This design was run with a modified .lib file in place of the original IHP SG13G2 PDK's. Gate delays, capacitances and power were changed (see the excerpt below), so these are not the results of the original IHP SG13G2. The PDK's .lef, .gds and wire RC files are unchanged.

## src/rtl/cube_pkg.sv

```systemverilog
// cube_pkg: shared definitions for the LED cube front end.
//   NUM_LAYERS  layers per cube (also memory words per frame); shared with the activator
//   COLS        column bits per layer (memory word width)
//   seq_state_t layer_sequencer FSM states
//   addr_width  width helper that never returns zero, so 1-entry ranges still get a bit
package cube_pkg;

  localparam int NUM_LAYERS = 8;
  localparam int COLS       = 64;

  typedef enum logic [2:0] {
    IDLE,
    FETCH,
    LOAD,
    SHIFT,
    WAIT_ACT,
    LATCH,
    START
  } seq_state_t;

  function automatic int addr_width(input int n);
    return (n > 1) ? $clog2(n) : 1;
  endfunction

endpackage

```

## src/rtl/column_shifter.sv

```systemverilog
// column_shifter: parallel-load serialiser for one layer of column bits.
// Each bit takes two cycles: phase 0 presents the bit with sr_clk low,
// phase 1 raises sr_clk with the bit held. The MSB goes out first.
//   clk, rst_n   clock, synchronous active-low reset
//   load         capture data and restart at the MSB
//   data         COLS-bit column word
//   go           advance the serialiser one phase per cycle
//   sr_data      serial bit to the column chain (registered)
//   sr_clk       shift clock to the column chain (registered)
//   shift_done   high during the final phase 1 of the last bit
module column_shifter
  import cube_pkg::*;
#(
  parameter int COLS_P = COLS
) (
  input  logic              clk,
  input  logic              rst_n,
  input  logic              load,
  input  logic [COLS_P-1:0] data,
  input  logic              go,
  output logic              sr_data,
  output logic              sr_clk,
  output logic              shift_done
);

  localparam int BW = addr_width(COLS_P);
  localparam logic [BW-1:0] LAST_BIT = BW'(COLS_P - 1);

  logic [COLS_P-1:0] shreg;
  logic [BW-1:0]     bit_cnt;
  logic              phase;

  // shift_done lets the FSM leave SHIFT on the same edge that drops sr_clk,
  // so no idle cycle is spent after the last bit.
  assign shift_done = go && phase && (bit_cnt == LAST_BIT);

  // The next bit is staged into sr_data on the edge that ends phase 1, so
  // sr_data is already stable when phase 0 of that bit begins. After the
  // last bit, sr_data simply holds.
  always_ff @(posedge clk) begin
    if (!rst_n) begin
      shreg   <= '0;
      bit_cnt <= '0;
      phase   <= 1'b0;
      sr_data <= 1'b0;
      sr_clk  <= 1'b0;
    end else if (load) begin
      shreg   <= data;
      bit_cnt <= '0;
      phase   <= 1'b0;
      sr_data <= data[COLS_P-1];
      sr_clk  <= 1'b0;
    end else if (go) begin
      if (!phase) begin
        sr_clk <= 1'b1;
        phase  <= 1'b1;
      end else begin
        sr_clk  <= 1'b0;
        phase   <= 1'b0;
        shreg   <= {shreg[COLS_P-2:0], 1'b0};
        bit_cnt <= bit_cnt + BW'(1);
        if (bit_cnt != LAST_BIT) begin
          sr_data <= shreg[COLS_P-2];
        end
      end
    end
  end

endmodule

```

## src/rtl/layer_sequencer.sv

```systemverilog
// layer_sequencer: fetches each layer's column word from frame memory, shifts
// it into the column chain, latches it, then hands the layer to the activator.
// Shifting layer N+1 overlaps the activation of layer N.
//   clk, rst_n   clock, synchronous active-low reset
//   enable       run request, honoured in IDLE and at the end of each layer
//   mem_addr     frame memory read address (frame_idx*NUM_LAYERS + layer)
//   mem_rdata    read data, valid one cycle after mem_addr
//   sr_data      serial column bit
//   sr_clk       column shift clock
//   sr_latch     one-cycle storage-register latch pulse
//   act_start    one-cycle start to the activator
//   act_layer    layer being activated, held between starts
//   act_done     one-cycle completion from the activator
//   frame_idx    currently displayed frame
module layer_sequencer
  import cube_pkg::*;
#(
  parameter  int NUM_FRAMES   = 4,
  parameter  int FRAME_REPEAT = 30,
  localparam int AW           = addr_width(NUM_FRAMES * NUM_LAYERS),
  localparam int FW           = addr_width(NUM_FRAMES)
) (
  input  logic            clk,
  input  logic            rst_n,
  input  logic            enable,
  output logic [AW-1:0]   mem_addr,
  input  logic [COLS-1:0] mem_rdata,
  output logic            sr_data,
  output logic            sr_clk,
  output logic            sr_latch,
  output logic            act_start,
  output logic [2:0]      act_layer,
  input  logic            act_done,
  output logic [FW-1:0]   frame_idx
);

  localparam int SW = addr_width(FRAME_REPEAT);
  localparam logic [2:0]    LAST_LAYER = 3'(NUM_LAYERS - 1);
  localparam logic [SW-1:0] LAST_SWEEP = SW'(FRAME_REPEAT - 1);
  localparam logic [FW-1:0] LAST_FRAME = FW'(NUM_FRAMES - 1);

  seq_state_t    state;
  logic [2:0]    layer;
  logic [SW-1:0] sweep;
  logic          busy;

  logic [2:0]    layer_nxt;
  logic [SW-1:0] sweep_nxt;
  logic [FW-1:0] frame_nxt;

  logic shift_load;
  logic shift_go;
  logic shift_done;

  function automatic logic [AW-1:0] calc_addr(input logic [FW-1:0] f, input logic [2:0] l);
    return AW'(f) * AW'(NUM_LAYERS) + AW'(l);
  endfunction

  assign shift_load = (state == LOAD);
  assign shift_go   = (state == SHIFT);

  column_shifter #(
    .COLS_P(COLS)
  ) u_shifter (
    .clk       (clk),
    .rst_n     (rst_n),
    .load      (shift_load),
    .data      (mem_rdata),
    .go        (shift_go),
    .sr_data   (sr_data),
    .sr_clk    (sr_clk),
    .shift_done(shift_done)
  );

  // Counter values that START commits: layer wraps into sweep, and the last
  // sweep of a frame rolls into the next frame.
  always_comb begin
    layer_nxt = layer + 3'd1;
    sweep_nxt = sweep;
    frame_nxt = frame_idx;
    if (layer == LAST_LAYER) begin
      layer_nxt = 3'd0;
      if (sweep == LAST_SWEEP) begin
        sweep_nxt = '0;
        frame_nxt = (frame_idx == LAST_FRAME) ? '0 : frame_idx + FW'(1);
      end else begin
        sweep_nxt = sweep + SW'(1);
      end
    end
  end

  // Main FSM. mem_addr is loaded on the edge entering FETCH so the memory sees
  // it during FETCH and returns data in LOAD. WAIT_ACT also honours an act_done
  // arriving this cycle, which gives LATCH at done+1 and START at done+2.
  // busy is raised on the edge that asserts act_start and is cleared by
  // act_done in any state, including IDLE.
  always_ff @(posedge clk) begin
    if (!rst_n) begin
      state     <= IDLE;
      sr_latch  <= 1'b0;
      act_start <= 1'b0;
      act_layer <= 3'd0;
      frame_idx <= '0;
      mem_addr  <= '0;
      layer     <= 3'd0;
      sweep     <= '0;
      busy      <= 1'b0;
    end else begin
      sr_latch  <= 1'b0;
      act_start <= 1'b0;

      if (state == LATCH) begin
        busy <= 1'b1;
      end else if (act_done) begin
        busy <= 1'b0;
      end

      case (state)
        IDLE: begin
          if (enable) begin
            mem_addr <= calc_addr(frame_idx, layer);
            state    <= FETCH;
          end
        end
        FETCH: state <= LOAD;
        LOAD:  state <= SHIFT;
        SHIFT: begin
          if (shift_done) begin
            state <= WAIT_ACT;
          end
        end
        WAIT_ACT: begin
          if (!busy || act_done) begin
            sr_latch <= 1'b1;
            state    <= LATCH;
          end
        end
        LATCH: begin
          act_start <= 1'b1;
          act_layer <= layer;
          state     <= START;
        end
        START: begin
          layer     <= layer_nxt;
          sweep     <= sweep_nxt;
          frame_idx <= frame_nxt;
          mem_addr  <= calc_addr(frame_nxt, layer_nxt);
          state     <= enable ? FETCH : IDLE;
        end
        default: state <= IDLE;
      endcase
    end
  end

endmodule

```

## config.mk

```make
export PLATFORM = ihp-sg13g2
export DESIGN_NAME = layer_sequencer
export DESIGN_NICKNAME = d
export VERILOG_FILES = /design/src/rtl/cube_pkg.sv /design/src/rtl/column_shifter.sv /design/src/rtl/layer_sequencer.sv
export SDC_FILE = /design/constraint.sdc
export NUM_CORES = 1
export LEC_CHECK = 0
export ABC_AREA = 1
export BUFFER_PORTS_ARGS = -buffer_cell sg13g2_buf_2
export CAP_MARGIN = 20
export CORE_MARGIN = 25
export CORE_UTILIZATION = 51
export DETAILED_ROUTE_END_ITERATION = 16
export HOLD_SLACK_MARGIN = 0.05
export LIB_FILES = /design/modified/sg13g2_stdcell_typ_1p20V_25C.lib
export PLACE_DENSITY = 0.8
export SLEW_MARGIN = 20
export SYNTH_ARGS = -nofsm -noshare
export SYNTH_HDL_FRONTEND = slang
export SYNTH_SLANG_ARGS = --single-unit
```

## constraint.sdc

```tcl
create_clock -name clk -period 2 [get_ports clk]
set_clock_uncertainty 0.05 [all_clocks]
set_input_delay 0 -clock clk [delete_from_list [all_inputs] [get_ports clk]]
set_output_delay 0 -clock clk [all_outputs]
set_load 0.01 [all_outputs]
```

## ihp-sg13g2_excerpts/config.mk

```make
# From ihp-sg13g2/config.mk (excerpt)
# A value set with ?= is a default, which the design's own settings replace.
export DONT_USE_CELLS += \
sg13g2_lgcp_1 \
sg13g2_sighold \
sg13g2_slgcp_1 \
sg13g2_dfrbp_2
export IO_PLACER_V ?= Metal2
export IO_PLACER_H ?= Metal3
export CORE_MARGIN ?= 17.5
export PLACE_DENSITY ?= 0.65
export MIN_ROUTING_LAYER    ?= Metal2
export MAX_ROUTING_LAYER    ?= Metal5
```

## ihp-sg13g2_excerpts/tech.lef

```lef
# From ihp-sg13g2/lef/sg13g2_tech.lef (excerpt)
LAYER Metal1
  TYPE ROUTING ;
  DIRECTION HORIZONTAL ;
  PITCH 0.42 ;
  WIDTH 0.16 ;
END Metal1
LAYER Metal2
  TYPE ROUTING ;
  DIRECTION VERTICAL ;
  PITCH 0.48 ;
  WIDTH 0.20 ;
END Metal2
LAYER Metal3
  TYPE ROUTING ;
  DIRECTION HORIZONTAL ;
  PITCH 0.42 ;
  WIDTH 0.20 ;
END Metal3
LAYER Metal4
  TYPE ROUTING ;
  DIRECTION VERTICAL ;
  PITCH 0.48 ;
  WIDTH 0.20 ;
END Metal4
LAYER Metal5
  TYPE ROUTING ;
  DIRECTION HORIZONTAL ;
  PITCH 0.42 ;
  WIDTH 0.20 ;
END Metal5
# From ihp-sg13g2/lef/sg13g2_stdcell.lef (excerpt)
SITE CoreSite
  CLASS CORE ;
  SIZE 0.48 BY 3.78 ;
END CoreSite
```

## ihp-sg13g2_excerpts/setRC.tcl

```tcl
# From ihp-sg13g2/setRC.tcl (excerpt)
# kohm/um and pF/um, for estimates until the routed wires are extracted.
set_layer_rc -layer Metal2 -resistance 2.53519E-03 -capacitance 1.69121E-04
set_layer_rc -layer Metal3 -resistance 1.54329E-03 -capacitance 1.82832E-04
set_layer_rc -layer Metal4 -resistance 6.31424E-04 -capacitance 1.66454E-04
set_layer_rc -layer Metal5 -resistance 6.84051E-04 -capacitance 8.57431E-05
set_wire_rc -signal -resistance 2.07259E-03 -capacitance 1.73072E-04
set_wire_rc -clock -resistance 2.48603E-03 -capacitance 1.44812E-04
```

## ihp-sg13g2_excerpts/modified/cells.lib

```liberty
/* modified .lib: these are not the original PDK's values */
/* Excerpt of the modified library that the flow read. Cells: for some kinds of gate, the type with
   the most instances after synthesis of run 1. It also covers part of the worst setup path after
   synthesis of run 1. Some of that path's arcs have their delay table, with only the index points
   near the path's slews and loads. Where several tables fit an arc's edges, the slowest sets its
   delay; tables that set no delay on this path are left out. Further tables are examples, with
   their first few index points only. Other cells, attributes and tables are omitted. */
/* /design/modified/sg13g2_stdcell_typ_1p20V_25C.lib (modified) */
library (sg13g2_stdcell_typ_1p20V_25C) {
  delay_model : table_lookup;
  capacitive_load_unit (1,pf);
  leakage_power_unit : "1pW";
  time_unit : "1ns";
  voltage_unit : "1V";
  input_threshold_pct_fall : 50;
  input_threshold_pct_rise : 50;
  nom_voltage : 1.2;
  output_threshold_pct_fall : 50;
  output_threshold_pct_rise : 50;
  slew_lower_threshold_pct_fall : 20;
  slew_lower_threshold_pct_rise : 20;
  slew_upper_threshold_pct_fall : 80;
  slew_upper_threshold_pct_rise : 80;
  power_lut_template (POWER_7x7ds1) {
    variable_1 : input_transition_time;
    variable_2 : total_output_net_capacitance;
  }
  lu_table_template (TIMING_DELAY_7x7ds1) {
    variable_1 : input_net_transition;
    variable_2 : total_output_net_capacitance;
  }
  power_lut_template (passive_POWER_7x1ds1) {
    variable_1 : input_transition_time;
  }
  cell (sg13g2_a22oi_1) {
    area : 10.8486;
    cell_leakage_power : 237.459;
    pin (Y) {
      direction : "output";
      function : "!((A1*A2)+(B1*B2))";
      max_capacitance : 0.3;
      timing () {
        related_pin : "A1";
        timing_sense : negative_unate;
        timing_type : combinational;
        cell_rise (TIMING_DELAY_7x7ds1) {
          index_1 ("0.0186, 0.0966, 0.174");
          index_2 ("0.001, 0.0234, 0.039");
          values ( \
            "0.0670534, 0.230082, 0.341919", \
            "0.101715, 0.271381, 0.383681", \
            "0.122327, 0.305758, 0.419062" \
          );
        }
      }
    }
    pin (A1) {
      direction : "input";
      capacitance : 0.00363122;
      rise_capacitance : 0.00360427;
      fall_capacitance : 0.00365818;
    }
    pin (A2) {
      direction : "input";
      capacitance : 0.00362196;
      rise_capacitance : 0.00368206;
      fall_capacitance : 0.00356187;
    }
    pin (B1) {
      direction : "input";
      capacitance : 0.00355431;
      rise_capacitance : 0.00371481;
      fall_capacitance : 0.00339382;
    }
    pin (B2) {
      direction : "input";
      capacitance : 0.00352801;
      rise_capacitance : 0.00360218;
      fall_capacitance : 0.00345384;
    }
  }
  cell (sg13g2_and3_1) {
    area : 12.7008;
    cell_leakage_power : 417.987;
    pin (X) {
      direction : "output";
      function : "(A*B*C)";
      max_capacitance : 0.3;
      timing () {
        related_pin : "A";
        timing_sense : positive_unate;
        timing_type : combinational;
        cell_rise (TIMING_DELAY_7x7ds1) {
          index_1 ("0.0186, 0.0966");
          index_2 ("0.001, 0.0234, 0.039");
          values ( \
            "0.149235, 0.274743, 0.347722", \
            "0.202022, 0.328378, 0.401835" \
          );
        }
      }
    }
    pin (A) {
      direction : "input";
      capacitance : 0.00215536;
      rise_capacitance : 0.00214931;
      fall_capacitance : 0.00216141;
    }
    pin (B) {
      direction : "input";
      capacitance : 0.00213725;
      rise_capacitance : 0.00217305;
      fall_capacitance : 0.00210145;
    }
    pin (C) {
      direction : "input";
      capacitance : 0.00214411;
      rise_capacitance : 0.00219012;
      fall_capacitance : 0.0020981;
    }
  }
  cell (sg13g2_buf_1) {
    area : 7.2576;
    cell_leakage_power : 312.197;
    pin (X) {
      direction : "output";
      function : "A";
      max_capacitance : 0.3;
      timing () {
        related_pin : "A";
        timing_sense : positive_unate;
        timing_type : combinational;
        cell_rise (TIMING_DELAY_7x7ds1) {
          index_1 ("0.0186, 0.0966");
          index_2 ("0.001, 0.0234");
          values ( \
            "0.052683, 0.122234", \
            "0.0879528, 0.158182" \
          );
        }
      }
    }
    pin (A) {
      direction : "input";
      capacitance : 0.00205968;
      rise_capacitance : 0.00208638;
      fall_capacitance : 0.00203299;
    }
  }
  cell (sg13g2_dfrbpq_1) {
    area : 48.9888;
    cell_leakage_power : 1312.03;
    pin (Q) {
      direction : "output";
      function : "IQ";
      max_capacitance : 0.3;
      timing () {
        related_pin : "CLK";
        timing_sense : non_unate;
        timing_type : rising_edge;
        cell_fall (TIMING_DELAY_7x7ds1) {
          index_1 ("0.0186, 0.0966");
          index_2 ("0.001, 0.0234, 0.039");
          values ( \
            "0.248399, 0.33668, 0.392407", \
            "0.308949, 0.397433, 0.453381" \
          );
        }
      }
    }
    pin (CLK) {
      direction : "input";
      capacitance : 0.00227114;
      rise_capacitance : 0.00243487;
      fall_capacitance : 0.00208012;
      internal_power () {
        rise_power (passive_POWER_7x1ds1) {
          index_1 ("0.0186, 0.0966, 0.174");
          values ( \
            "0.0135876, 0.0131124, 0.0131449" \
          );
        }
      }
    }
    pin (D) {
      direction : "input";
      capacitance : 0.00116409;
      rise_capacitance : 0.00115581;
      fall_capacitance : 0.00117237;
    }
    pin (RESET_B) {
      direction : "input";
      capacitance : 0.00417106;
      rise_capacitance : 0.0041792;
      fall_capacitance : 0.00416427;
    }
    ff (IQ,IQN) {
      clear : "RESET_B'";
      clocked_on : "CLK";
      next_state : "D";
    }
  }
  cell (sg13g2_inv_1) {
    area : 5.4432;
    cell_leakage_power : 139.237;
    pin (Y) {
      direction : "output";
      function : "!(A)";
      max_capacitance : 0.3;
      timing () {
        related_pin : "A";
        timing_sense : negative_unate;
        timing_type : combinational;
        cell_rise (TIMING_DELAY_7x7ds1) {
          index_1 ("0.0186, 0.0966, 0.174");
          index_2 ("0.001, 0.0234, 0.039");
          values ( \
            "0.0246776, 0.101876, 0.153764", \
            "0.0478001, 0.152855, 0.20681", \
            "0.0593512, 0.193236, 0.253484" \
          );
        }
      }
      internal_power () {
        related_pin : "A";
        rise_power (POWER_7x7ds1) {
          index_1 ("0.0186, 0.0966");
          index_2 ("0.001, 0.0234, 0.039");
          values ( \
            "0.00116914, 0.00150345, 0.00149885", \
            "0.0011688, 0.00131735, 0.00137638" \
          );
        }
      }
    }
    pin (A) {
      direction : "input";
      capacitance : 0.00289612;
      rise_capacitance : 0.00294839;
      fall_capacitance : 0.00284387;
    }
  }
  cell (sg13g2_inv_2) {
    area : 7.2576;
    pin (Y) {
      direction : "output";
      function : "!(A)";
      max_capacitance : 0.6;
      timing () {
        related_pin : "A";
        timing_sense : negative_unate;
        timing_type : combinational;
        cell_rise (TIMING_DELAY_7x7ds1) {
          index_1 ("0.0186, 0.0966, 0.174, 0.3294");
          index_2 ("0.001, 0.0468");
          values ( \
            "0.0214582, 0.101163", \
            "0.0403962, 0.152059", \
            "0.0495918, 0.192126", \
            "0.0605692, 0.254504" \
          );
        }
      }
    }
    pin (A) {
      direction : "input";
      capacitance : 0.00573163;
      rise_capacitance : 0.00583416;
      fall_capacitance : 0.00562908;
    }
  }
  cell (sg13g2_inv_4) {
    area : 10.8864;
    pin (Y) {
      direction : "output";
      function : "!(A)";
      max_capacitance : 1.2;
      timing () {
        related_pin : "A";
        timing_sense : negative_unate;
        timing_type : combinational;
        cell_rise (TIMING_DELAY_7x7ds1) {
          index_1 ("0.0186, 0.0966, 0.174, 0.3294");
          index_2 ("0.001, 0.0936, 0.156");
          values ( \
            "0.020052, 0.101292, 0.153379", \
            "0.0372792, 0.152189, 0.206292", \
            "0.0455651, 0.192408, 0.253014", \
            "0.0551454, 0.254632, 0.330967" \
          );
        }
      }
    }
    pin (A) {
      direction : "input";
      capacitance : 0.0113333;
      rise_capacitance : 0.0115365;
      fall_capacitance : 0.01113;
    }
  }
  cell (sg13g2_nand2_1) {
    area : 7.2576;
    cell_leakage_power : 203.114;
    pin (Y) {
      direction : "output";
      function : "!(A*B)";
      max_capacitance : 0.3;
      internal_power () {
        related_pin : "B";
        rise_power (POWER_7x7ds1) {
          index_1 ("0.0186, 0.0966, 0.174");
          index_2 ("0.001, 0.0234, 0.039");
          values ( \
            "0.00153452, 0.00165058, 0.00163117", \
            "0.00141451, 0.0015435, 0.00154758", \
            "0.00150603, 0.00149498, 0.00152418" \
          );
        }
      }
    }
    pin (A) {
      direction : "input";
      capacitance : 0.00291479;
      rise_capacitance : 0.00295692;
      fall_capacitance : 0.00287266;
    }
    pin (B) {
      direction : "input";
      capacitance : 0.0030079;
      rise_capacitance : 0.00312699;
      fall_capacitance : 0.0028888;
    }
  }
  cell (sg13g2_nand2_2) {
    area : 10.8864;
    pin (Y) {
      direction : "output";
      function : "!(A*B)";
      max_capacitance : 0.6;
      timing () {
        related_pin : "A";
        timing_sense : negative_unate;
        timing_type : combinational;
        cell_fall (TIMING_DELAY_7x7ds1) {
          index_1 ("0.0186, 0.0966");
          index_2 ("0.001, 0.0468");
          values ( \
            "0.032478, 0.15033", \
            "0.0569371, 0.198765" \
          );
        }
      }
    }
    pin (A) {
      direction : "input";
      capacitance : 0.00564754;
      rise_capacitance : 0.00574106;
      fall_capacitance : 0.00555402;
    }
    pin (B) {
      direction : "input";
      capacitance : 0.00577026;
      rise_capacitance : 0.00601183;
      fall_capacitance : 0.00552869;
    }
  }
  cell (sg13g2_nand2b_1) {
    area : 9.072;
    pin (Y) {
      direction : "output";
      function : "!(!A_N*B)";
      max_capacitance : 0.3;
      timing () {
        related_pin : "A_N";
        timing_sense : positive_unate;
        timing_type : combinational;
        cell_fall (TIMING_DELAY_7x7ds1) {
          index_1 ("0.0186, 0.0966");
          index_2 ("0.001, 0.0234, 0.039");
          values ( \
            "0.0733009, 0.185663, 0.260635", \
            "0.110984, 0.22404, 0.299192" \
          );
        }
      }
    }
    pin (A_N) {
      direction : "input";
      capacitance : 0.0022646;
      rise_capacitance : 0.00229482;
      fall_capacitance : 0.00223438;
    }
    pin (B) {
      direction : "input";
      capacitance : 0.00305562;
      rise_capacitance : 0.00317515;
      fall_capacitance : 0.00293611;
    }
  }
  cell (sg13g2_nor2_1) {
    area : 7.2576;
    cell_leakage_power : 195.699;
    pin (Y) {
      direction : "output";
      function : "!(A+B)";
      max_capacitance : 0.3;
      timing () {
        related_pin : "A";
        timing_sense : negative_unate;
        timing_type : combinational;
        cell_rise (TIMING_DELAY_7x7ds1) {
          index_1 ("0.0186, 0.0966");
          index_2 ("0.001, 0.0234, 0.039");
          values ( \
            "0.0759257, 0.31298, 0.47548", \
            "0.118755, 0.369312, 0.532359" \
          );
        }
      }
    }
    pin (A) {
      direction : "input";
      capacitance : 0.00377044;
      rise_capacitance : 0.0037351;
      fall_capacitance : 0.00380578;
    }
    pin (B) {
      direction : "input";
      capacitance : 0.00361963;
      rise_capacitance : 0.00371103;
      fall_capacitance : 0.00352822;
    }
  }
  cell (sg13g2_o21ai_1) {
    area : 9.072;
    cell_leakage_power : 245.682;
    pin (Y) {
      direction : "output";
      function : "!((A1+A2)*B1)";
      max_capacitance : 0.3;
      timing () {
        related_pin : "A1";
        timing_sense : negative_unate;
        timing_type : combinational;
        cell_rise (TIMING_DELAY_7x7ds1) {
          index_1 ("0.0186, 0.0966, 0.174");
          index_2 ("0.001, 0.0234");
          values ( \
            "0.0855571, 0.286243", \
            "0.122046, 0.327721", \
            "0.145772, 0.363219" \
          );
        }
      }
    }
    pin (A1) {
      direction : "input";
      capacitance : 0.00387728;
      rise_capacitance : 0.00398381;
      fall_capacitance : 0.00377076;
    }
    pin (A2) {
      direction : "input";
      capacitance : 0.00384169;
      rise_capacitance : 0.00405667;
      fall_capacitance : 0.00362671;
    }
    pin (B1) {
      direction : "input";
      capacitance : 0.00369107;
      rise_capacitance : 0.00379456;
      fall_capacitance : 0.00358759;
    }
  }
  cell (sg13g2_tiehi) {
    area : 7.2576;
    cell_leakage_power : 126.003;
    pin (L_HI) {
      direction : "output";
      function : "1";
    }
  }
  cell (sg13g2_xnor2_1) {
    area : 14.5152;
    cell_leakage_power : 483.022;
    pin (Y) {
      direction : "output";
      function : "!(A^B)";
      max_capacitance : 0.3;
    }
    pin (A) {
      direction : "input";
      capacitance : 0.00590288;
      rise_capacitance : 0.00593773;
      fall_capacitance : 0.00586803;
    }
    pin (B) {
      direction : "input";
      capacitance : 0.00534273;
      rise_capacitance : 0.00536509;
      fall_capacitance : 0.00532036;
    }
  }
  cell (sg13g2_xor2_1) {
    area : 14.5152;
    pin (X) {
      direction : "output";
      function : "(A^B)";
      max_capacitance : 0.3;
      timing () {
        related_pin : "B";
        timing_sense : positive_unate;
        timing_type : combinational;
        when : "!A";
        cell_fall (TIMING_DELAY_7x7ds1) {
          index_1 ("0.0966, 0.174, 0.3294");
          index_2 ("0.001, 0.0234, 0.039");
          values ( \
            "0.123396, 0.191987, 0.231029", \
            "0.146776, 0.217094, 0.256603", \
            "0.179924, 0.253673, 0.293257" \
          );
        }
      }
    }
    pin (A) {
      direction : "input";
      capacitance : 0.00603253;
      rise_capacitance : 0.00610433;
      fall_capacitance : 0.00596072;
    }
    pin (B) {
      direction : "input";
      capacitance : 0.00539239;
      rise_capacitance : 0.00547761;
      fall_capacitance : 0.00530717;
    }
  }
}
```

The following results are with the modified .lib, not the original.
# The excerpt's cells in the synthesized netlist of run 1

Cells by type:

| library cell                 | count | total area (um^2) |
|---|---|---|
| nand2_1                      | 184   | 1335.4 |
| inv_1                        | 134   | 729.4 |
| dfrbpq_1                     | 95    | 4653.9 |
| o21ai_1                      | 36    | 326.6 |
| a22oi_1                      | 27    | 292.9 |
| nand2b_1                     | 21    | 190.5 |
| buf_1                        | 15    | 108.9 |
| nand2_2                      | 4     | 43.5 |
| inv_2                        | 4     | 29.0 |
| nor2_1                       | 4     | 29.0 |
| xnor2_1                      | 3     | 43.5 |
| inv_4                        | 3     | 32.7 |
| xor2_1                       | 1     | 14.5 |
| and3_1                       | 1     | 12.7 |
| tiehi                        | 1     | 7.3 |
| types not in the excerpt (8) | 107   | 1068.7 |
| total                        | 640   | 8918.6 |

# Cell delays on the worst setup path before layout of run 1

Ideal clock, no wire load.

Path kind: reg-to-reg
Clock arrival at the launching flip-flop: 0.0000 ns

Arc by arc:

| library cell | pins     | edges        | slew at the input (ns) | fanout | load (pF) | arc delay (ns) |
|---|---|---|---|---|---|---|
| dfrbpq_1     | CLK to Q | rise to fall | 0.0000                 | 4      | 0.0204    | 0.3106 |
| inv_4        | A to Y   | fall to rise | 0.1131                 | 6      | 0.0184    | 0.0620 |
| nand3_1      | A to Y   | rise to fall | 0.0505                 | 3      | 0.0138    | 0.1581 |
| inv_2        | A to Y   | fall to rise | 0.1695                 | 3      | 0.0116    | 0.0818 |
| nand2_2      | A to Y   | rise to fall | 0.0672                 | 4      | 0.0215    | 0.1070 |
| inv_4        | A to Y   | fall to rise | 0.0948                 | 5      | 0.0157    | 0.0550 |
| nand3_1      | A to Y   | rise to fall | 0.0442                 | 3      | 0.0111    | 0.1349 |
| xor2_1       | B to X   | fall to fall | 0.1554                 | 2      | 0.0058    | 0.1561 |
| nand2b_1     | A_N to Y | fall to fall | 0.0847                 | 1      | 0.0028    | 0.1145 |
| inv_1        | A to Y   | fall to rise | 0.0413                 | 1      | 0.0012    | 0.0320 |

Data arrival time: 1.2120 ns
Required time: 1.7629 ns
Path slack: 0.5509 ns

The following results are with the modified .lib, not the original.
==> flow_summary.json, run 1 <==
{
  "finalCritPeriodShare_pct": 90.2,
  "grt_max_degree": 17,
  "arrival_ns": 1.91,
  "worstSetupEndpointType": "register",
  "yosys.area_share.simple_pct": 25.4,
  "tightest_slew_ns": 0.285,
  "multiInputGateArea_um2": 3130,
  "use_metal2_pct": 21.3,
  "insertion_delay_ns": 0.34,
  "peakVddDrop_mv": 12.9,
  "die_h_um": 182,
  "seqCellArea_um2": 4660,
  "clkSlewWorstSetupHoldPaths_ns": 0.04,
  "path_max_fanout": 8,
  "synth_cell_types": 23,
  "critPathLaunchType": "register",
  "cts_setup_buffers": 0,
  "violations": "fanout limit",
  "max_freq_mhz": 554,
  "portBuffers": 81,
  "ys_seq_elements": 95,
  "synth_top_area_share_pct": 52.2,
  "tns_ns": 0,
  "synthTopCellsByCount": "nand2_1 (184), inv_1 (134), dfrbpq_1 (95), nand3_1 (56), o21ai_1 (36)",
  "seq_area_frac_synth_pct": 52.2,
  "syn2layout_area_growth_pct": 33.8,
  "cp_cell_sequence": "nand2_1 > inv_1 > nand2_1 > inv_2 > nand2_2 > inv_4 > nand2_1 > nand3b_1 > nand4_1 > dlygate4sd3_1 > inv_1",
  "clock_sinks": 95,
  "cts_tree": "done",
  "dieArea_um2": 33200,
  "synth_xor_xnor_area_share_pct": 0.651,
  "drive_above_1_share_pct": 13.4,
  "tap-cell-count": 0,
  "p_per_area_nw_per_um2": 429,
  "hp-class": "primary input to register",
  "h-tree-depth": 4,
  "combPwrFrac_pct": 11.0,
  "synth_comb_area_leader": "simple AND/OR/NAND/NOR gates",
  "num_vias": 4588,
  "ys.flop_type": "dfrbpq_1",
  "maxCapViolCount": 0,
  "hpwlAfterDp_um": 13200,
  "gp_congestion": 0.522,
  "avgSynthCellArea_um2": 13.9,
  "max_stage_delay_ns": 0.44,
  "crit_required_ns": 2.11,
  "dr.pass1.iters": 4,
  "fillers": 823,
  "grt_pass1_vias": 4568,
  "setup_ws_ns": 0.196,
  "finalNetCount": 985,
  "antenna_found_initial": 0,
  "boundaryPins": 82,
  "die_w_um": 182,
  "synth_most_common_cell": "nand2_1",
  "drv_fanout": 1,
  "p_sw_uw": 753,
  "cp_slowest_cell": "dlygate4sd3_1",
  "yosysTopAreaCell": "dfrbpq_1",
  "max_slew_margin_pct": 88.6,
  "total_power_mw": 5.12,
  "cts_made_buffers": 17,
  "synth_warnings": 1,
  "p_int_mw": 4.36,
  "grt_pass1_wl_um": 29100,
  "leakage_nw": 898,
  "antennaDiodeCount": 0,
  "fin_crit_ns": 1.80,
  "syn_area_um2": 8920,
  "cts_root_buffer": "buf_4",
  "metal3_usage_pct": 10.1,
  "drtIter0Drc": 244,
  "clk_path_buf_depth": 2,
  "power.share.clock_pct": 21.8,
  "core_area_um2": 16900,
  "use_metal4_pct": 0.134,
  "grt_overflow": 0,
  "worstSetupPathType": "register to register",
  "place_ws_ns": 0.257,
  "totalWireLength_um": 18200,
  "track_usage_pct": 7.55,
  "synth_compound_area_share_pct": 9.00,
  "rows": 34,
  "fin_cells": 916,
  "ys_top_cells_by_area": "dfrbpq_1 (52%), nand2_1 (15%), inv_1 (8.2%)",
  "muxShareOfSynthArea_pct": 0,
  "drc": 0,
  "wire_per_inst_um": 19.9,
  "routed_via_density": 5.01,
  "switching_share_pct": 14.7,
  "drv_slew": 0,
  "synth_cells": 640,
  "rsz0062_at_grt": "false",
  "path_buf_inv": 5,
  "hold_viol_final": 0,
  "top_usage_layer": "Metal2",
  "p_seq_share_pct": 67.2,
  "cpLargestDelayFamily": "buffers and inverters",
  "dp_cells": 831,
  "setup_viol_count_final": 0,
  "initial_core_util_pct": 52.8,
  "cp_common_cell": "nand2_1",
  "status": "complete, but fails checks",
  "antenna_left": 0,
  "fin_util_pct": 70.6
}
per-layer routing:
metal	routed length, um	up-vias
Metal5	0	-
Metal4	850	0
Metal3	6770	122
Metal2	10600	1960
Metal1	-	2506
cell families after synthesis:
family | count (synthesis)
DFF | 95
buffers and inverters | 175
AOI/OAI and AO/OA | 82
and+or+nand+nor | 283
xor gates and xnor gates | 4
other | 1
worst min-delay path, delay by kind of cell:
| family | cells | cell delay (ns) |
|---|---|---|
| buffers and inverters | 3 | 0.17 |
| and+or+nand+nor | 2 | 0.26 |
power by group through the flow:
| stage | Sequential, mW | Clock, mW | Combinational (mW) |
|---|---|---|---|
| 6_report | 3.44 | 1.12 | 0.560 |
| 5_1_grt | 3.45 | 1.21 | 0.630 |
| 4_1_cts | 3.44 | 1.14 | 0.552 |
| 3_5_place_dp | 3.47 | 0 | 0.456 |
| 3_3_place_gp | 3.47 | 0 | 0.444 |
| 2_1_floorplan | 3.46 | 0 | 0.301 |
area by class of cell:
class	count	area share [%]
clock buffer	18	3.36
inverter	141	6.63
multi-input combinational	369	26.2
sequential	95	39.0
tie	95	5.78
timing repair buffer	198	19.0
worst paths after layout:
path,endpoint,depth (start not counted),slack [ns],start
max,u_shifter.sr_data,11,0.20,state[1]
min,state[2],5,0.15,enable
max reg2reg,u_shifter.sr_data,11,0.20,state[1]
min reg2reg,sweep[4],2,0.42,sweep[4]
placed cells by master, fill, tap and decap left out, drive strengths merged, types with 2 or more instances in the layout:
cell	netlist	routed
a21o	3	3
a21oi	16	16
a22oi	27	27
buf	34	149
dfrbpq	95	95
dlygate4sd3	0	67
inv	141	141
nand2	188	188
nand2b	21	21
nand3	56	56
nand3b	2	2
nand4	11	11
nor2	4	4
o21ai	36	36
tiehi	1	95
xnor2	3	3
stage by stage:
step	cell area (um^2)	hold slack (ns)
after CTS	11900	0.120
after floorplan	9600	0.112
after global routing	11900	0.133
final	11900	0.145
after detailed placement	10400	0.199
after global placement	10400	0.200
state kept, by name, summed over array words and instances (netlist names):
register	cells
act_layer	3
act_start	1
busy	1
frame_idx	2
layer	3
mem_addr	5
sr_latch	1
state	3
sweep	5
u_shifter.bit_cnt	6
u_shifter.shreg	63
u_shifter.sr_clk	1
u_shifter.sr_data	1
repair_timing:
item | CTS | global route
resized for setup | 0 | 2
hold buffers | 67 | 0
endpoints found under the setup margin | 0 | 1
hold endpoints to repair | 72 | 0
Power figures use the tool's default switching activity.
==> run 2: changes to the inputs <==
--- a/config.mk
+++ b/config.mk
@@ -10,6 +10,7 @@
 export CAP_MARGIN = 20
 export CORE_MARGIN = 25
 export CORE_UTILIZATION = 51
+export CTS_BUF_LIST = sg13g2_buf_8
 export DETAILED_ROUTE_END_ITERATION = 16
 export HOLD_SLACK_MARGIN = 0.05
 export LIB_FILES = /design/modified/sg13g2_stdcell_typ_1p20V_25C.lib
@@ -18,3 +19,4 @@
 export SYNTH_ARGS = -nofsm -noshare
 export SYNTH_HDL_FRONTEND = slang
 export SYNTH_SLANG_ARGS = --single-unit
+export TNS_END_PERCENT = 10
The following results are with the modified .lib, not the original.
==> flow_summary.json, run 2 (synthesis results as in run 1) <==
{
  "grt_max_degree": 17,
  "routed_via_density": 4.96,
  "leakage_nw": 940,
  "clk_path_buf_depth": 2,
  "final_common_cell": "nand2_1",
  "fillers": 875,
  "core_area_um2": 16900,
  "gp_congestion": 0.522,
  "h-tree-depth": 4,
  "initial_core_util_pct": 52.8,
  "peakVddDrop_mv": 8.12,
  "p_int_mw": 4.33,
  "setup_viol_count_final": 0,
  "startpoint": "state[1]",
  "num_vias": 4358,
  "grt_pass1_vias": 4394,
  "portBuffers": 81,
  "die_h_um": 182,
  "cts_hold_buf": 29,
  "insertion_delay_ns": 0.23,
  "cts_root_buffer": "buf_8",
  "hpwlAfterDp_um": 13200,
  "switching_share_pct": 14.6,
  "cts_setup_buffers": 0,
  "arrival_ns": 1.77,
  "boundaryPins": 82,
  "fin_cells": 878,
  "place_ws_ns": 0.257,
  "wl_metal3_um": 6610,
  "hold_start": "mem_rdata[18]",
  "syn2layout_area_growth_pct": 26.9,
  "clock_sinks": 95,
  "finalCritPeriodShare_pct": 88.5,
  "totalWireLength_um": 16700,
  "setup_ws_ns": 0.231,
  "max_freq_mhz": 565,
  "dr.pass1.iters": 4,
  "crit_required_ns": 2.00,
  "power.share.clock_pct": 22.2,
  "violations": "fanout limit",
  "status": "complete, but fails checks",
  "worstSetupEndpointType": "register",
  "hp-class": "primary input to register",
  "antenna_left": 0,
  "fin_crit_ns": 1.77,
  "max_slew_margin_pct": 88.0,
  "drv_slew": 0,
  "top_register": "u_shifter.shreg",
  "critPathLaunchType": "register",
  "cts_made_buffers": 17,
  "antenna_found_initial": 0,
  "p_seq_share_pct": 67.9,
  "wl_metal4_um": 273,
  "tightest_slew_ns": 0.301,
  "clkSlewWorstSetupHoldPaths_ns": 0.03,
  "grt_pass1_wl_um": 27200,
  "layout_common_cells": "nand2_1 (184), inv_1 (135), dfrbpq_1 (95), tiehi (95), buf_2 (88)",
  "tap-cell-count": 0,
  "drv_fanout": 1,
  "wire_per_inst_um": 19.0,
  "worstSetupPathType": "register to register",
  "drive_above_1_share_pct": 13.7,
  "dieArea_um2": 33200,
  "path_max_fanout": 8,
  "p_per_area_nw_per_um2": 448,
  "tns_ns": 0,
  "die_w_um": 182,
  "finalNetCount": 947,
  "wl_metal2_um": 9830,
  "rows": 34,
  "p_sw_uw": 738,
  "worstReg2RegStart": "state[1]",
  "cts_resized": 0,
  "dp_cells": 831,
  "maxCapViolCount": 0,
  "track_usage_pct": 6.98,
  "combPwrFrac_pct": 9.9,
  "grt_overflow": 0,
  "hold_viol_final": 0,
  "antennaDiodeCount": 0,
  "drtIter0Drc": 182,
  "rsz0062_at_grt": "false",
  "largestRegisters": "u_shifter.shreg (63), u_shifter.bit_cnt (6)",
  "largest_reg_flops": 63,
  "cts_tree": "done",
  "drc": 0,
  "dr.max_layer_used": "Metal4"
}
==> run 2: final timing paths <==
path | endpoint | slack (ns) | cells past startpoint
worst max-delay path | u_shifter.shreg[55] | 0.23 | 12
worst min-delay path | u_shifter.shreg[18] | 0.06 | 5
worst max register to register | u_shifter.shreg[55] | 0.23 | 12
worst min register to register | sweep[4] | 0.41 | 2
==> run 2: worst max-delay path, cell delays in order (launching register included) <==
cell and delay, ns:
dfrbpq_1 0.38, nand2_1 0.10, inv_1 0.05, nand2_1 0.10, inv_2 0.08, nand2_2 0.11
inv_4 0.09, buf_8 0.11, buf_1 0.16, a22oi_1 0.12, o21ai_1 0.10, nand2_1 0.10
inv_1 0.05
==> run 2: layout make-up <==
| cell class | instances | area, um^2 | share of cell area [%] |
|---|---|---|---|
| clock inverters | 1 | 5.44 | 0.0481 |
| flip-flops and latches | 95 | 4650 | 41.1 |
| tie cells | 95 | 689 | 6.09 |
| repair buffers | 160 | 1650 | 14.6 |
| inverters | 141 | 791 | 6.99 |
| multi-input cells | 369 | 3130 | 27.6 |
| clock buffers | 17 | 401 | 3.54 |
==> run 2: power by group through the flow <==
stage	Clock [mW]	Combinational, mW	Sequential, mW
final	1.12	0.501	3.44
after floorplan	0	0.301	3.46
after global routing	1.22	0.570	3.45
after detailed placement	0	0.456	3.47
after global placement	0	0.444	3.47
after CTS	1.15	0.498	3.44
==> run 2: per-layer routing <==
| layer | vias to the layer above | GRT usage, % |
|---|---|---|
| Metal1 | 2426 | - |
| Metal4 | 0 | 0.107 |
| Metal2 | 1867 | 18.9 |
| Metal5 | - | 0 |
| Metal3 | 65 | 9.95 |
==> run 2: stage by stage <==
stage,power (mW),util [%],hold slack (ns),area [um^2]
final,5.06,66.9,0.0620,11300
after global routing,5.24,66.9,0.0681,11300
after CTS,5.09,66.9,0.0500,11300
after detailed placement,3.93,61.7,0.199,10400
after global placement,3.91,61.7,0.200,10400
after floorplan,3.76,-,0.112,9600
==> run 3: changes to the inputs <==
==> constraint.sdc (replaced) <==
create_clock -name clk -period 2.1 [get_ports clk]
set_clock_uncertainty 0.05 [all_clocks]
set_input_delay 0.105 -clock clk [delete_from_list [all_inputs] [get_ports clk]]
set_output_delay 0.105 -clock clk [all_outputs]
set_load 0.01 [all_outputs]
The following results are with the modified .lib, not the original.
==> flow_summary.json, run 3 (synthesis results as in run 1) <==
{
  "tns_ns": 0,
  "layout_common_cells": "nand2_1 (184), inv_1 (135), dfrbpq_1 (95), tiehi (95), buf_2 (89)",
  "grt_overflow": 0,
  "worstReg2RegStart": "state[1]",
  "max_freq_mhz": 556,
  "worstSetupPathType": "register to register",
  "hp-class": "primary input to register",
  "num_vias": 4235,
  "track_usage_pct": 6.86,
  "arrival_ns": 1.79,
  "wl_metal2_um": 9280,
  "drv_slew": 0,
  "drv_fanout": 1,
  "final_cell_area_um2": 10800,
  "boundaryPins": 82,
  "setup_viol_count_final": 0,
  "cp_cell_sequence": "nand2_1 > inv_1 > nand2_1 > inv_2 > nand2_2 > inv_4 > buf_2 > buf_1 > a22oi_1 > o21ai_1 > nand2_1 > inv_1",
  "placed_area_um2": 10400,
  "r2r_end": "u_shifter.shreg[44]",
  "cp_slowest_cell": "dfrbpq_1",
  "drtIter0Drc": 271,
  "maxCapViolCount": 0,
  "cpLargestDelayFamily": "buffers and inverters",
  "dr.max_layer_used": "Metal4",
  "top_register": "u_shifter.shreg",
  "grt_pass1_wl_um": 26700,
  "tightest_slew_ns": 0.259,
  "violations": "fanout limit",
  "antenna_found_initial": 0,
  "rrSetupSlack_ns": 0.30,
  "dieArea_um2": 33200,
  "drive_above_1_share_pct": 14.2,
  "final_common_cell": "nand2_1",
  "path_buf_inv": 6,
  "rsz0062_at_grt": "false",
  "antennaDiodeCount": 0,
  "critPathLaunchType": "register",
  "grt_max_degree": 17,
  "largest_reg_flops": 63,
  "fin_crit_ns": 1.80,
  "max_stage_delay_ns": 0.38,
  "initial_core_util_pct": 52.8,
  "critical_path_depth": 12,
  "hold_viol_final": 0,
  "totalWireLength_um": 16400,
  "cts_resized": 0,
  "h-tree-depth": 4,
  "cp_common_cell": "nand2_1",
  "max_slew_margin_pct": 89.7,
  "p_per_area_nw_per_um2": 442,
  "finalNetCount": 920,
  "clkSlewWorstSetupHoldPaths_ns": 0.03,
  "finalCritPeriodShare_pct": 85.7,
  "cts_setup_buffers": 0,
  "grt_pass1_vias": 4324,
  "clock_sinks": 95,
  "cts_made_buffers": 17,
  "leakage_nw": 963,
  "cts_tree": "done",
  "tap-cell-count": 0,
  "wire_per_inst_um": 19.2,
  "clk_path_buf_depth": 2,
  "antenna_left": 0,
  "gp_congestion": 0.518,
  "routed_via_density": 4.98,
  "peakVddDrop_mv": 9.85,
  "die_h_um": 182,
  "startpoint": "state[1]",
  "largestRegisters": "u_shifter.shreg (63), u_shifter.bit_cnt (6)",
  "syn2layout_area_growth_pct": 21.5,
  "setup.worst_path.end": "u_shifter.shreg[44]",
  "dr.pass1.iters": 4,
  "status": "complete, but fails checks",
  "worstSetupEndpointType": "register",
  "portBuffers": 81,
  "core_area_um2": 16900,
  "cts_hold_buf": 0,
  "insertion_delay_ns": 0.23,
  "wl_metal3_um": 6640,
  "drc": 0,
  "reg2reg_depth": 12,
  "die_w_um": 182,
  "wl_metal4_um": 437,
  "path_max_fanout": 8,
  "cts_root_buffer": "buf_8",
  "rows": 34,
  "hpwlAfterDp_um": 13300,
  "crit_required_ns": 2.10
}
## run 3: worst register-to-register path, delay by kind of cell, from the launching register on
kind	cells	stage delay (ns)
AOI/OAI and AO/OA	2	0.21
buffers and inverters	6	0.56
DFF	1	0.38
and+or+nand+nor	4	0.41
## run 3: stage by stage
stage | util, % | hold WS (ns) | setup WS [ns] | cells | power (mW)
after floorplan | - | 0.217 | 0.651 | 734 | 3.58
after detailed placement | 61.7 | 0.308 | 0.345 | 833 | 3.75
after global routing | 64.1 | 0.0618 | 0.118 | 851 | 4.96
final | 64.1 | 0.0646 | 0.301 | 851 | 4.80
after global placement | 61.7 | 0.304 | 0.424 | 833 | 3.73
after CTS | 64.1 | 0.0509 | 0.318 | 851 | 4.82
## run 3: per-layer routing
| metal | GRT usage (%) | vias to the layer above |
|---|---|---|
| Metal5 | 0 | - |
| Metal3 | 10.0 | 76 |
| Metal2 | 18.3 | 1791 |
| Metal4 | 0 | 0 |
| Metal1 | - | 2368 |
## run 3: area by class of cell
cell class                 count  area [um^2]
fill                         922         6060
sequential                    95         4650
multi-input combinational    369         3130
timing repair buffer         133         1170
inverter                     141          791
tie                           95          689
clock buffer                  17          401
clock inverter                 1         5.44
## run 3: worst min path at each step
stage                 startpoint                  to  slack (ns)  cells past startpoint
floorplan           mem_rdata[0]  u_shifter.shreg[0]        0.22                      2
global placement    mem_rdata[0]  u_shifter.shreg[0]        0.30                      3
detailed placement  mem_rdata[0]  u_shifter.shreg[0]        0.31                      3
CTS                 mem_rdata[0]  u_shifter.shreg[0]        0.05                      3
global route        mem_rdata[0]  u_shifter.shreg[0]        0.06                      3
finish              mem_rdata[0]  u_shifter.shreg[0]        0.06                      3
## run 3: where the power goes
group	internal (mW)	switching (mW)
combinational	0.181	0.264
sequential	3.23	0.0476
clock	0.683	0.390
total	4.09	0.702
